File: config.mk
export PLATFORM = ihp-sg13g2
export DESIGN_NAME = eth_bringup_seq
export DESIGN_NICKNAME = d
export VERILOG_FILES = /design/src/rtl/eth_rst_pkg.sv /design/src/rtl/rst_dwell_timer.sv /design/src/rtl/eth_bringup_seq.sv
export SDC_FILE = /design/constraint.sdc
export NUM_CORES = 1
export LEC_CHECK = 0
export ABC_AREA = 1
export BUFFER_PORTS_ARGS = -buffer_cell sg13g2_buf_2
export CAP_MARGIN = 10
export CORE_UTILIZATION = 63
export CTS_CLUSTER_DIAMETER = 80
export DETAILED_ROUTE_END_ITERATION = 7
export PLACE_DENSITY_LB_ADDON = 0.3
export SLEW_MARGIN = 0
export SYNTH_ARGS = -nofsm -noshare
export SYNTH_HDL_FRONTEND = slang
export SYNTH_SLANG_ARGS = --single-unit
File: constraint.sdc
create_clock -name clk -period 3.63 [get_ports clk]
set_clock_uncertainty 0.2 [all_clocks]
set_input_delay 0.726 -clock clk [delete_from_list [all_inputs] [get_ports clk]]
set_output_delay 0.726 -clock clk [all_outputs]
set_load 0.01 [all_outputs]
File: src/rtl/eth_rst_pkg.sv
// Shared definitions for the Ethernet bring-up sequencer.
// Contents:
//   state_t  - sequencer state, fixed 3-bit encoding 0..5 (visible on state_o)
//   outs_t   - output tuple {phy_rstn, rgmii_rstn, mac_rst, ready}
//   DEF_*    - default dwell constants (125 MHz system clock)
//   outs_for - output tuple driven while in a given state
package eth_rst_pkg;

  typedef enum logic [2:0] {
    ST_RST       = 3'd0,
    ST_WAIT_LOCK = 3'd1,
    ST_PHY_RST   = 3'd2,
    ST_PHY_WAKE  = 3'd3,
    ST_RGMII_UP  = 3'd4,
    ST_RUN       = 3'd5
  } state_t;

  localparam int DEF_CNT_W           = 20;
  localparam int DEF_PHY_RST_CYC     = 125000;
  localparam int DEF_PHY_WAKE_CYC    = 65536;
  localparam int DEF_MAC_DLY_CYC     = 65536;
  localparam int DEF_LOCK_STABLE_CYC = 256;

  typedef struct packed {
    logic phy_rstn;
    logic rgmii_rstn;
    logic mac_rst;
    logic ready;
  } outs_t;

  localparam outs_t OUTS_HELD  = 4'b0010;
  localparam outs_t OUTS_WAKE  = 4'b1010;
  localparam outs_t OUTS_RGMII = 4'b1110;
  localparam outs_t OUTS_RUN   = 4'b1101;

  function automatic outs_t outs_for(state_t s);
    case (s)
      ST_PHY_WAKE: outs_for = OUTS_WAKE;
      ST_RGMII_UP: outs_for = OUTS_RGMII;
      ST_RUN:      outs_for = OUTS_RUN;
      default:     outs_for = OUTS_HELD;
    endcase
  endfunction

endpackage

File: src/rtl/rst_dwell_timer.sv
// Loadable down-counter used to time each bring-up stage.
// Ports:
//   clk, rstn  - clock, synchronous active-low reset (count clears to 0)
//   load       - load load_val this cycle (takes priority over decrement)
//   load_val   - value to load
//   done       - count == 0; the counter holds at 0 and never wraps
module rst_dwell_timer #(
  parameter int CNT_W = 20
) (
  input  logic             clk,
  input  logic             rstn,
  input  logic             load,
  input  logic [CNT_W-1:0] load_val,
  output logic             done
);

  logic [CNT_W-1:0] count;

  always_ff @(posedge clk) begin
    if (!rstn) begin
      count <= '0;
    end else if (load) begin
      count <= load_val;
    end else if (count != '0) begin
      count <= count - 1'b1;
    end
  end

  assign done = (count == '0);

endmodule

File: src/rtl/eth_bringup_seq.sv
// Staged Ethernet bring-up sequencer: releases PHY hard reset, then RGMII
// reset, then MAC reset, with programmable dwell times, gated by PLL lock.
// Build option: define LOCK_FILTER_EN to require LOCK_STABLE_CYC consecutive
// pll_lock-high cycles before leaving WAIT_LOCK (otherwise first high cycle).
// Ports:
//   clk, rstn     - clock, synchronous active-low reset
//   pll_lock      - PLL locked (synchronous to clk)
//   soft_rst_req  - one-cycle request for a full re-sequence
//   phy_rstn      - PHY hard reset, active-low
//   rgmii_rstn    - RGMII reset, active-low
//   mac_rst       - MAC reset, active-high
//   ready         - high only in RUN
//   soft_rst_ack  - one-cycle pulse on RUN entry after a soft request
//   state_o       - current state (debug)
module eth_bringup_seq
  import eth_rst_pkg::*;
#(
  parameter int CNT_W           = DEF_CNT_W,
  parameter int PHY_RST_CYC     = DEF_PHY_RST_CYC,
  parameter int PHY_WAKE_CYC    = DEF_PHY_WAKE_CYC,
  parameter int MAC_DLY_CYC     = DEF_MAC_DLY_CYC,
  parameter int LOCK_STABLE_CYC = DEF_LOCK_STABLE_CYC
) (
  input  logic       clk,
  input  logic       rstn,
  input  logic       pll_lock,
  input  logic       soft_rst_req,
  output logic       phy_rstn,
  output logic       rgmii_rstn,
  output logic       mac_rst,
  output logic       ready,
  output logic       soft_rst_ack,
  output logic [2:0] state_o
);

  localparam logic [CNT_W-1:0] PHY_RST_LD  = CNT_W'(PHY_RST_CYC - 1);
  localparam logic [CNT_W-1:0] PHY_WAKE_LD = CNT_W'(PHY_WAKE_CYC - 1);
  localparam logic [CNT_W-1:0] MAC_DLY_LD  = CNT_W'(MAC_DLY_CYC - 1);

  state_t           state;
  outs_t            outs;
  logic             pending;
  logic             ack;
  logic             lock_met;
  logic             tmr_load;
  logic [CNT_W-1:0] tmr_val;
  logic             tmr_done;

`ifdef LOCK_FILTER_EN
  localparam int LOCK_W = $clog2(LOCK_STABLE_CYC + 1);
  logic [LOCK_W-1:0] lock_cnt;

  // Consecutive-high counter, saturating at LOCK_STABLE_CYC.
  always_ff @(posedge clk) begin
    if (!rstn || !pll_lock) begin
      lock_cnt <= '0;
    end else if (lock_cnt != LOCK_W'(LOCK_STABLE_CYC)) begin
      lock_cnt <= lock_cnt + 1'b1;
    end
  end

  // The current high cycle counts too, so exit on the edge sampling the
  // LOCK_STABLE_CYC-th consecutive high.
  assign lock_met = pll_lock && (lock_cnt >= LOCK_W'(LOCK_STABLE_CYC - 1));
`else
  assign lock_met = pll_lock;
`endif

  // Timer loads on the same edge as the transition into the timed state.
  always_comb begin
    tmr_load = 1'b0;
    tmr_val  = PHY_RST_LD;
    case (state)
      ST_WAIT_LOCK: tmr_load = lock_met;
      ST_PHY_RST: begin
        tmr_load = pll_lock && tmr_done;
        tmr_val  = PHY_WAKE_LD;
      end
      ST_PHY_WAKE: begin
        tmr_load = pll_lock && tmr_done;
        tmr_val  = MAC_DLY_LD;
      end
      ST_RUN:  tmr_load = pll_lock && (soft_rst_req || pending);
      default: tmr_load = 1'b0;
    endcase
  end

  rst_dwell_timer #(.CNT_W(CNT_W)) u_timer (
    .clk      (clk),
    .rstn     (rstn),
    .load     (tmr_load),
    .load_val (tmr_val),
    .done     (tmr_done)
  );

  always_ff @(posedge clk) begin
    if (!rstn) begin
      state   <= ST_RST;
      outs    <= OUTS_HELD;
      pending <= 1'b0;
      ack     <= 1'b0;
    end else begin
      ack <= 1'b0;
      if (state != ST_RST && state != ST_WAIT_LOCK && !pll_lock) begin
        // Lock loss wins over everything; a coincident request stays pending.
        state   <= ST_WAIT_LOCK;
        outs    <= outs_for(ST_WAIT_LOCK);
        pending <= pending | soft_rst_req;
      end else begin
        case (state)
          ST_RST: begin
            state   <= ST_WAIT_LOCK;
            outs    <= outs_for(ST_WAIT_LOCK);
            pending <= pending | soft_rst_req;
          end
          ST_WAIT_LOCK: begin
            pending <= pending | soft_rst_req;
            if (lock_met) begin
              state <= ST_PHY_RST;
              outs  <= outs_for(ST_PHY_RST);
            end
          end
          ST_PHY_RST: begin
            pending <= pending | soft_rst_req;
            if (tmr_done) begin
              state <= ST_PHY_WAKE;
              outs  <= outs_for(ST_PHY_WAKE);
            end
          end
          ST_PHY_WAKE: begin
            pending <= pending | soft_rst_req;
            if (tmr_done) begin
              state <= ST_RGMII_UP;
              outs  <= outs_for(ST_RGMII_UP);
            end
          end
          ST_RGMII_UP: begin
            if (tmr_done) begin
              // Ack only requests seen before this edge; one arriving on the
              // entry edge is kept pending and restarts the sequence from RUN.
              state   <= ST_RUN;
              outs    <= outs_for(ST_RUN);
              ack     <= pending;
              pending <= soft_rst_req;
            end else begin
              pending <= pending | soft_rst_req;
            end
          end
          ST_RUN: begin
            if (soft_rst_req || pending) begin
              state   <= ST_PHY_RST;
              outs    <= outs_for(ST_PHY_RST);
              pending <= 1'b1;
            end
          end
          default: begin
            state <= ST_RST;
            outs  <= OUTS_HELD;
          end
        endcase
      end
    end
  end

  assign phy_rstn     = outs.phy_rstn;
  assign rgmii_rstn   = outs.rgmii_rstn;
  assign mac_rst      = outs.mac_rst;
  assign ready        = outs.ready;
  assign soft_rst_ack = ack;
  assign state_o      = state;

endmodule

# Yosys cells after proc, flatten, opt, wreduce, memory -nomap -nowiden

Index checks and enable logic that the tools add are counted.

Register bits: 29
Bits of input ports: 4
Output and inout port bits: 8

$add $sub $neg: 1
Equality and inequality tests: 16
Mux-type cells: 21
Bitwise logic cells: 4
Reduce and logical (&&, ||, !) cells: 19

Operator list:

| operator                                           | count |
|---|---|
| 2-to-1 mux 20 bit                                  | 2 |
| logical NOT 20 bit                                 | 1 |
| 2-to-1 mux 4 bit                                   | 5 |
| case mux 4 bit (5 select lines)                    | 1 |
| nonzero test 20 bit                                | 1 |
| subtractor 20 x 1 -> 20 bit, second input constant | 1 |
| case mux 3 bit (6 select lines)                    | 1 |
| 2-to-1 mux 17 bit                                  | 1 |
| 2-to-1 mux 3 bit                                   | 5 |
| != test 3 bit, second input constant               | 5 |
| != test 2 bit, second input constant               | 5 |
| AND reduction 5 bit                                | 2 |
| OR reduction 4 bit                                 | 2 |
| == test 3 x 2 -> 1 bit, second input constant      | 2 |
| == test 3 bit, second input constant               | 2 |
| case mux 1 bit (3 select lines)                    | 2 |
| logical AND 1 bit                                  | 4 |
| 2-to-1 mux 1 bit                                   | 4 |
| nonzero test 4 bit                                 | 1 |
| OR reduction 2 bit                                 | 2 |
| == test 3 x 1 -> 1 bit, second input constant      | 1 |
| logical NOT 3 bit                                  | 1 |
| != test 3 x 1 -> 1 bit, second input constant      | 1 |
| inverter 1 bit                                     | 3 |
| 6 further kinds                                    | 6 |

# Depth between registers and ports, before layout

Gate-level depths: netlist (run 1).

Depth after elaboration: 5
Gate-level depth with buffers: 11
Gate-level depth less buffers: 11

# Hierarchy

From an unflattened synthesis (run 1), not the netlist that was laid out.

Cell total of the unflattened synthesis: 226
Area, all modules: 3042.6 um2

Modules (own cells, without submodules):

| module          | instances | cells an instance | area each (um2) | seq. area each (um2) |
|---|---|---|---|---|
| rst_dwell_timer | 1         | 152               | 2110.0          | 979.8 |
| eth_bringup_seq | 1         | 74                | 932.6           | 391.9 |

# Worst setup path after synthesis (run 1)

No wires, ideal clock.

Kind: register -> register
Start point: reg u_timer.count[1]
End point: reg u_timer.count[4]
Arrival time: 1328 ps
Data required time: 3302 ps
Slack: 1974 ps
Stages on the path, launching flop included: 12
Path through: dfrbpq_1 > nor2_2 > nand3_1 > nor3_2 > nand3_1 > nor3_2 > nand3_1 > nand2_1 > nand2_2 > buf_4 > a21oi_1 > nor2_1

Longest elaborated chain between the ends: 4
Elaborated cells on any way between the ends: 8

RTL lines:

| item                                                                | RTL line              | RTL |
|---|---|---|
| from (decl)                                                         | rst_dwell_timer.sv:17 | `logic [CNT_W-1:0] count;` |
| from (signal assigned)                                              | rst_dwell_timer.sv:23 | `count <= load_val;` |
| from (signal assigned)                                              | rst_dwell_timer.sv:25 | `count <= count - 1'b1;` |
| branches (longest 4 deep; another with subtractor 20 x 1 -> 20 bit) | n/a                   |  |

Parallel ways; which one is timed is not known. The select of a mux whose other input is x is not followed.
A chain may end at the register's enable or synchronous reset.

# Final worst setup path (run 1)

Start point: reg u_timer.count[0]
End point: reg u_timer.count[3]

Same word-level chain as after synthesis.

==> results.cfg, run 1 <==
[clocking]
h-tree-depth = 2
clockBufferDepth = 2
clk_latency_ps = 210
cts_root_buffer = buf_2
cts_num_sinks = 28
ctsResizeCount = 0
cts_hold_buffers = 0
path_clk_slew_ps = 80
cts_tree = done
cts_setup_buffers = 0
cts_buffers = 5

[synth]
synth_ff_type = dfrbpq_1
yosysTopAreaCellShare_pct = 50.5
syn_avg_cell_area_sq_um = 14.9
ys_ff_latch = 28
netlist_top_cells_area = dfrbpq_1, a21oi_1, nand2_1
synth_most_common_cell = dfrbpq_1
syn_inst = 182
synthTopCellsByCount = dfrbpq_1, inv_1, a21oi_1
synth_top_area_cell = dfrbpq_1
seq_area_frac_synth_pct = 50.5
netlist_area_sq_um = 2710
yosys_warnings = 1
ys_types = 23

[floorplanning]
rows = 16
start_util_pct = 68.7
core_sq_um = 3950
io_pins = 12
die_area_sq_um = 10100
die_x_microns = 101
tapCellCount = 0
die_h_microns = 101

[sta]
period_needed_ps = 2040
worstMarginPinSlew_ps = 264
max_freq_mhz = 490
slew_violations = 0
drv_fanout = 0
whs_ps = 117
tns_ps = 0
relSlewSlack_pct = 89.5
fin_crit_sh_pct = 56.2
hold_viol_final = 0
setup_viol = 0
rsz0062_at_grt = no

[layout]
area_delta_synth_final_pct = 12.6
num_antenna_cells = 0
drive_above_1_share_pct = 10.1
nets = 233
stdcell_area_sq_um = 3060

[pwr]
peakVddDrop_mv = 2.69
internal_power_w = 0.000704
combPwrFrac_pct = 34.0
power.density_nw_per_um2 = 327
power.switching_w = 0.000294
p_leak_nw = 71.7
p_seq_share_pct = 57.4
power_frac_clock_pct = 8.5
p_sw_share_pct = 29.5

[routing]
wl_metal3_microns = 1670
vias_per_cell = 5.89
vias = 1337
drt-metal2-wl_microns = 2360
wl_per_cell_microns = 18.8
detail-route-antenna-nets = 0
drc = 0
wl_metal4_microns = 249
drtIter0Drc = 88
dr.pass1.iters = 4
wl_microns = 4280

[global_route]
grt_pass1_vias = 1286
grt_max_degree = 9
grt_pass1_wl_microns = 7430
grt_antenna_before_repair = 0
grt_util_all_layers_pct = 6.75
grt_overflow_total = 0

[run_status]
status = finished, final reports clean

[job]
drv_cap = 0

[place]
dp_hpwl_microns = 3500
postPlaceCellArea_sq_um = 3010
io_buffers = 11
finalWeightedCongestion = 0.476

[setup_path]
cp.arrival_ps = 1920
critPathKind = reg2reg
timing.critical_path.required_ps = 3510
start_kind = register
cp_max_fo = 8
end_kind = register

[hold_path]
min_path_type = reg2reg
==> critical path, cell delays in order (launching register included) <==
cell and delay (ps):
dfrbpq_1 220, nor2_2 80, nand3_1 190, nor3_2 160, nand3_1 200, nor3_2 160, nand2_1 160, buf_1 190
o21ai_1 260, nor2_1 90
==> worst paths after layout <==
kind	cells past startpoint	end	start	slack, ps
min	2	soft_rst_ack	pending	120
max	9	u_timer.count[3]	u_timer.count[0]	1590
max reg2reg	9	u_timer.count[3]	u_timer.count[0]	1590
min reg2reg	2	soft_rst_ack	pending	120
==> cell type report <==
cell class              count  area, sq um
flip-flops and latches     28         1370
multi-input cells         124         1160
fillers                   169          893
tie cells                  28          203
repair buffers             17          143
inverters                  25          136
clock buffers               5         45.4
==> power groups by stage <==
| stage | combinational, W | sequential [W] | clock (W) |
|---|---|---|---|
| 2_1_floorplan | 0.000266 | 0.000575 | 0 |
| 3_3_place_gp | 0.000322 | 0.000579 | 0 |
| 3_5_place_dp | 0.000333 | 0.000583 | 0 |
| 4_1_cts | 0.000335 | 0.000574 | 0.0000878 |
| 5_1_grt | 0.000386 | 0.000579 | 0.0000972 |
| 6_report | 0.000340 | 0.000573 | 0.0000852 |
==> cell families after synthesis <==
kind of cell	count (synthesis)	share of synthesized area, %
flops	28	50.5
compound gates	38	13.0
buf+inv	29	6.62
other cells	1	0.267
simple gates	76	24.2
xor+xnor	10	5.35
==> state kept, by name, summed over array words and instances (netlist names) <==
| signal | cells |
|---|---|
| pending | 1 |
| soft_rst_ack | 1 |
| u_timer.count | 20 |
| mac_rst | 1 |
| ready | 1 |
| phy_rstn | 1 |
| state_o | 3 |
==> stage by stage <==
stage	instances	worst slack, ps	power, W	util [%]
CTS	227	1620	0.000996	77.4
global placement	222	1790	0.000902	76.2
floorplan	209	1970	0.000841	-
finish	227	1590	0.000999	77.4
detailed placement	222	1660	0.000916	76.2
global route	227	1360	0.00106	77.4
==> per-layer routing <==
layer | vias to the layer above | track usage (%) | share of wire [%]
Metal2 | 597 | 18.6 | 55
Metal4 | 0 | 0.297 | 5.8
Metal5 | - | 0 | 0
Metal1 | 672 | - | -
Metal3 | 68 | 9.34 | 39
==> layout by cell type (no fill, tap or decap) <==
cell      count
inv_1        25
buf_2        16
nor2b_1       5
nand2_1      19
a21oi_2       1
nor4_1        3
nor2_2        2
a21o_1        1
nand3b_1      2
o21ai_1      12
nand2_2       2
nand3_1      10
buf_1         6
a21oi_1      24
tiehi        28
nor3_2        2
xnor2_1       4
xor2_1        6
and2_1        1
nor2_1       18
nand2b_1      6
dfrbpq_1     28
nor3_1        6
Power figures use the tool's default switching activity.
==> inputs of run 2 (changes only) <==
Settings changed: CORE_UTILIZATION 63 to 58.
Clock period 3.63 ns to 1.9 ns, I/O delays scaled along.
==> run 2 against run 1 <==
Sequential share of layout area decreased by 1.6 points. Largest power group unchanged. Via count shrank 1.5%. Worst setup slack worse by 1500 ps. Clock power is 100% higher. Clock-buffer cell count stayed put. First-iteration DRC count decreased by 9.1%. Register-to-register slack got worse by 1500 ps. Non-clock buffer count rose by 12. Core utilization fell by 4.4 points.
==> results.cfg, run 2 (same netlist as run 1, synthesis figures left out) <==
[run_status]
status = finished, final reports clean

[sta]
max_freq_mhz = 556
worst_slack_ps = 103
period_needed_ps = 1800
relSlewSlack_pct = 88.3
setup_viol = 0
drv_fanout = 0
worstMarginPinSlew_ps = 292
rsz0062_at_grt = yes
fin_crit_sh_pct = 94.6
slew_violations = 0
hold_viol_final = 0
tns_ps = 0

[routing]
drtIter0Drc = 80
vias_per_cell = 5.51
drc = 0
wl_per_cell_microns = 18.7
wl_microns = 4470
detail-route-antenna-nets = 0
dr.pass1.iters = 4
vias = 1317

[pwr]
internal_power_w = 0.00139
p_leak_nw = 87.0
combPwrFrac_pct = 35.6
power.density_nw_per_um2 = 620
p_seq_share_pct = 55.7
p_sw_share_pct = 29.5
power.switching_w = 0.000581
peakVddDrop_mv = 6.39
power_frac_clock_pct = 8.7

[layout]
area_delta_synth_final_pct = 17.0
largest_reg_flops = 20
num_antenna_cells = 0
final_common_cell = tiehi
drive_above_1_share_pct = 12.1
fin_cells = 239
nets = 245
regMostFlops = u_timer.count
stdcell_area_sq_um = 3180
final_cell_mix = tiehi, dfrbpq_1, inv_1

[floorplanning]
die_h_microns = 103
rows = 17
tapCellCount = 0
die_area_sq_um = 10700
io_pins = 12
core_sq_um = 4350
die_x_microns = 103
start_util_pct = 62.4

[global_route]
grt_max_degree = 9
grt_antenna_before_repair = 0
grt_pass1_wl_microns = 7390
grt_util_all_layers_pct = 6.32
grt_pass1_vias = 1312
grt_overflow_total = 0

[setup_path]
critPathKind = reg2reg
r2r_start = u_timer.count[1]
worstSetupStartpoint = u_timer.count[1]
start_kind = register
r2r.worst_path.cells = 12
end_kind = register
cp_max_fo = 4
rr_endpoint = u_timer.count[16]
cp-endpoint = u_timer.count[16]
rrSetupSlack_ps = 100
cp.arrival_ps = 1690
timing.critical_path.required_ps = 1800

[hold_path]
min_path_type = reg2reg

[place]
io_buffers = 11
postPlaceCellArea_sq_um = 3020
dp_cells = 223
pre_cts_ws_ps = 126
dp_hpwl_microns = 3440
finalWeightedCongestion = 0.514

[job]
drv_cap = 0

[clocking]
cts_buffers = 5
cts_num_sinks = 28
path_clk_slew_ps = 80
h-tree-depth = 2
clockBufferDepth = 2
cts_root_buffer = buf_2
cts_tree = done
clk_latency_ps = 220
cts_hold_buffers = 0
[run 2: per-layer routing]
metal   GRT usage (%)  wire, microns  vias up
Metal1              -              -      699
Metal2           16.9           2470      570
Metal3           9.17           1750       48
Metal4          0.274            247        0
Metal5              0              0        -
[run 2: power groups by stage]
stage	Sequential, W	Clock (W)	Combinational, W
finish	0.00110	0.000172	0.000701
global route	0.00111	0.000203	0.000786
CTS	0.00109	0.000178	0.000644
detailed placement	0.00111	0	0.000639
global placement	0.00111	0	0.000619
floorplan	0.00110	0	0.000508
[run 2: per-stage QoR]
step                total power [W]  hold slack, ps  utilization [%]
CTS                         0.00192             114             70.4
detailed placement          0.00175            90.4             69.4
global placement            0.00173            94.7             69.4
global route                0.00210             139             73.0
finish                      0.00197             116             73.0
floorplan                   0.00161            67.7                -
[run 2: cell type report]
class	count	area, sq um
clock buffer	5	45.4
sequential	28	1380
fill	203	1170
tie	28	203
inverter	25	136
multi-input combinational	124	1160
timing repair buffer	29	256
[run 2: repair_timing]
action / in CTS / in global routing
gates resized for setup: 0 / 6
endpoints found under the hold margin: 0 / 0
setup endpoints to repair: 0 / 17
setup buffers: 0 / 11
[run 2: critical path, stage by stage, from the launching register on]
cell	delay, ps
dfrbpq_2	210
nor2_2	60
nand3_1	110
nor3_2	160
nand3_1	160
nor3_2	170
nand3_1	160
nand2_1	70
nand2_2	100
buf_1	100
buf_1	60
nand3_1	40
a21oi_1	70
[run 2: how the worst min path moves through the flow]
| stage | from | end | slack [ps] | cells after the start |
|---|---|---|---|---|
| 6_report | pending | soft_rst_ack | 120 | 2 |
| 5_1_grt | pending | soft_rst_ack | 140 | 2 |
| 4_1_cts | pending | soft_rst_ack | 110 | 2 |
| 2_1_floorplan | pending | soft_rst_ack | 70 | 2 |
| 3_3_place_gp | pending | soft_rst_ack | 90 | 2 |
| 3_5_place_dp | pending | soft_rst_ack | 90 | 2 |
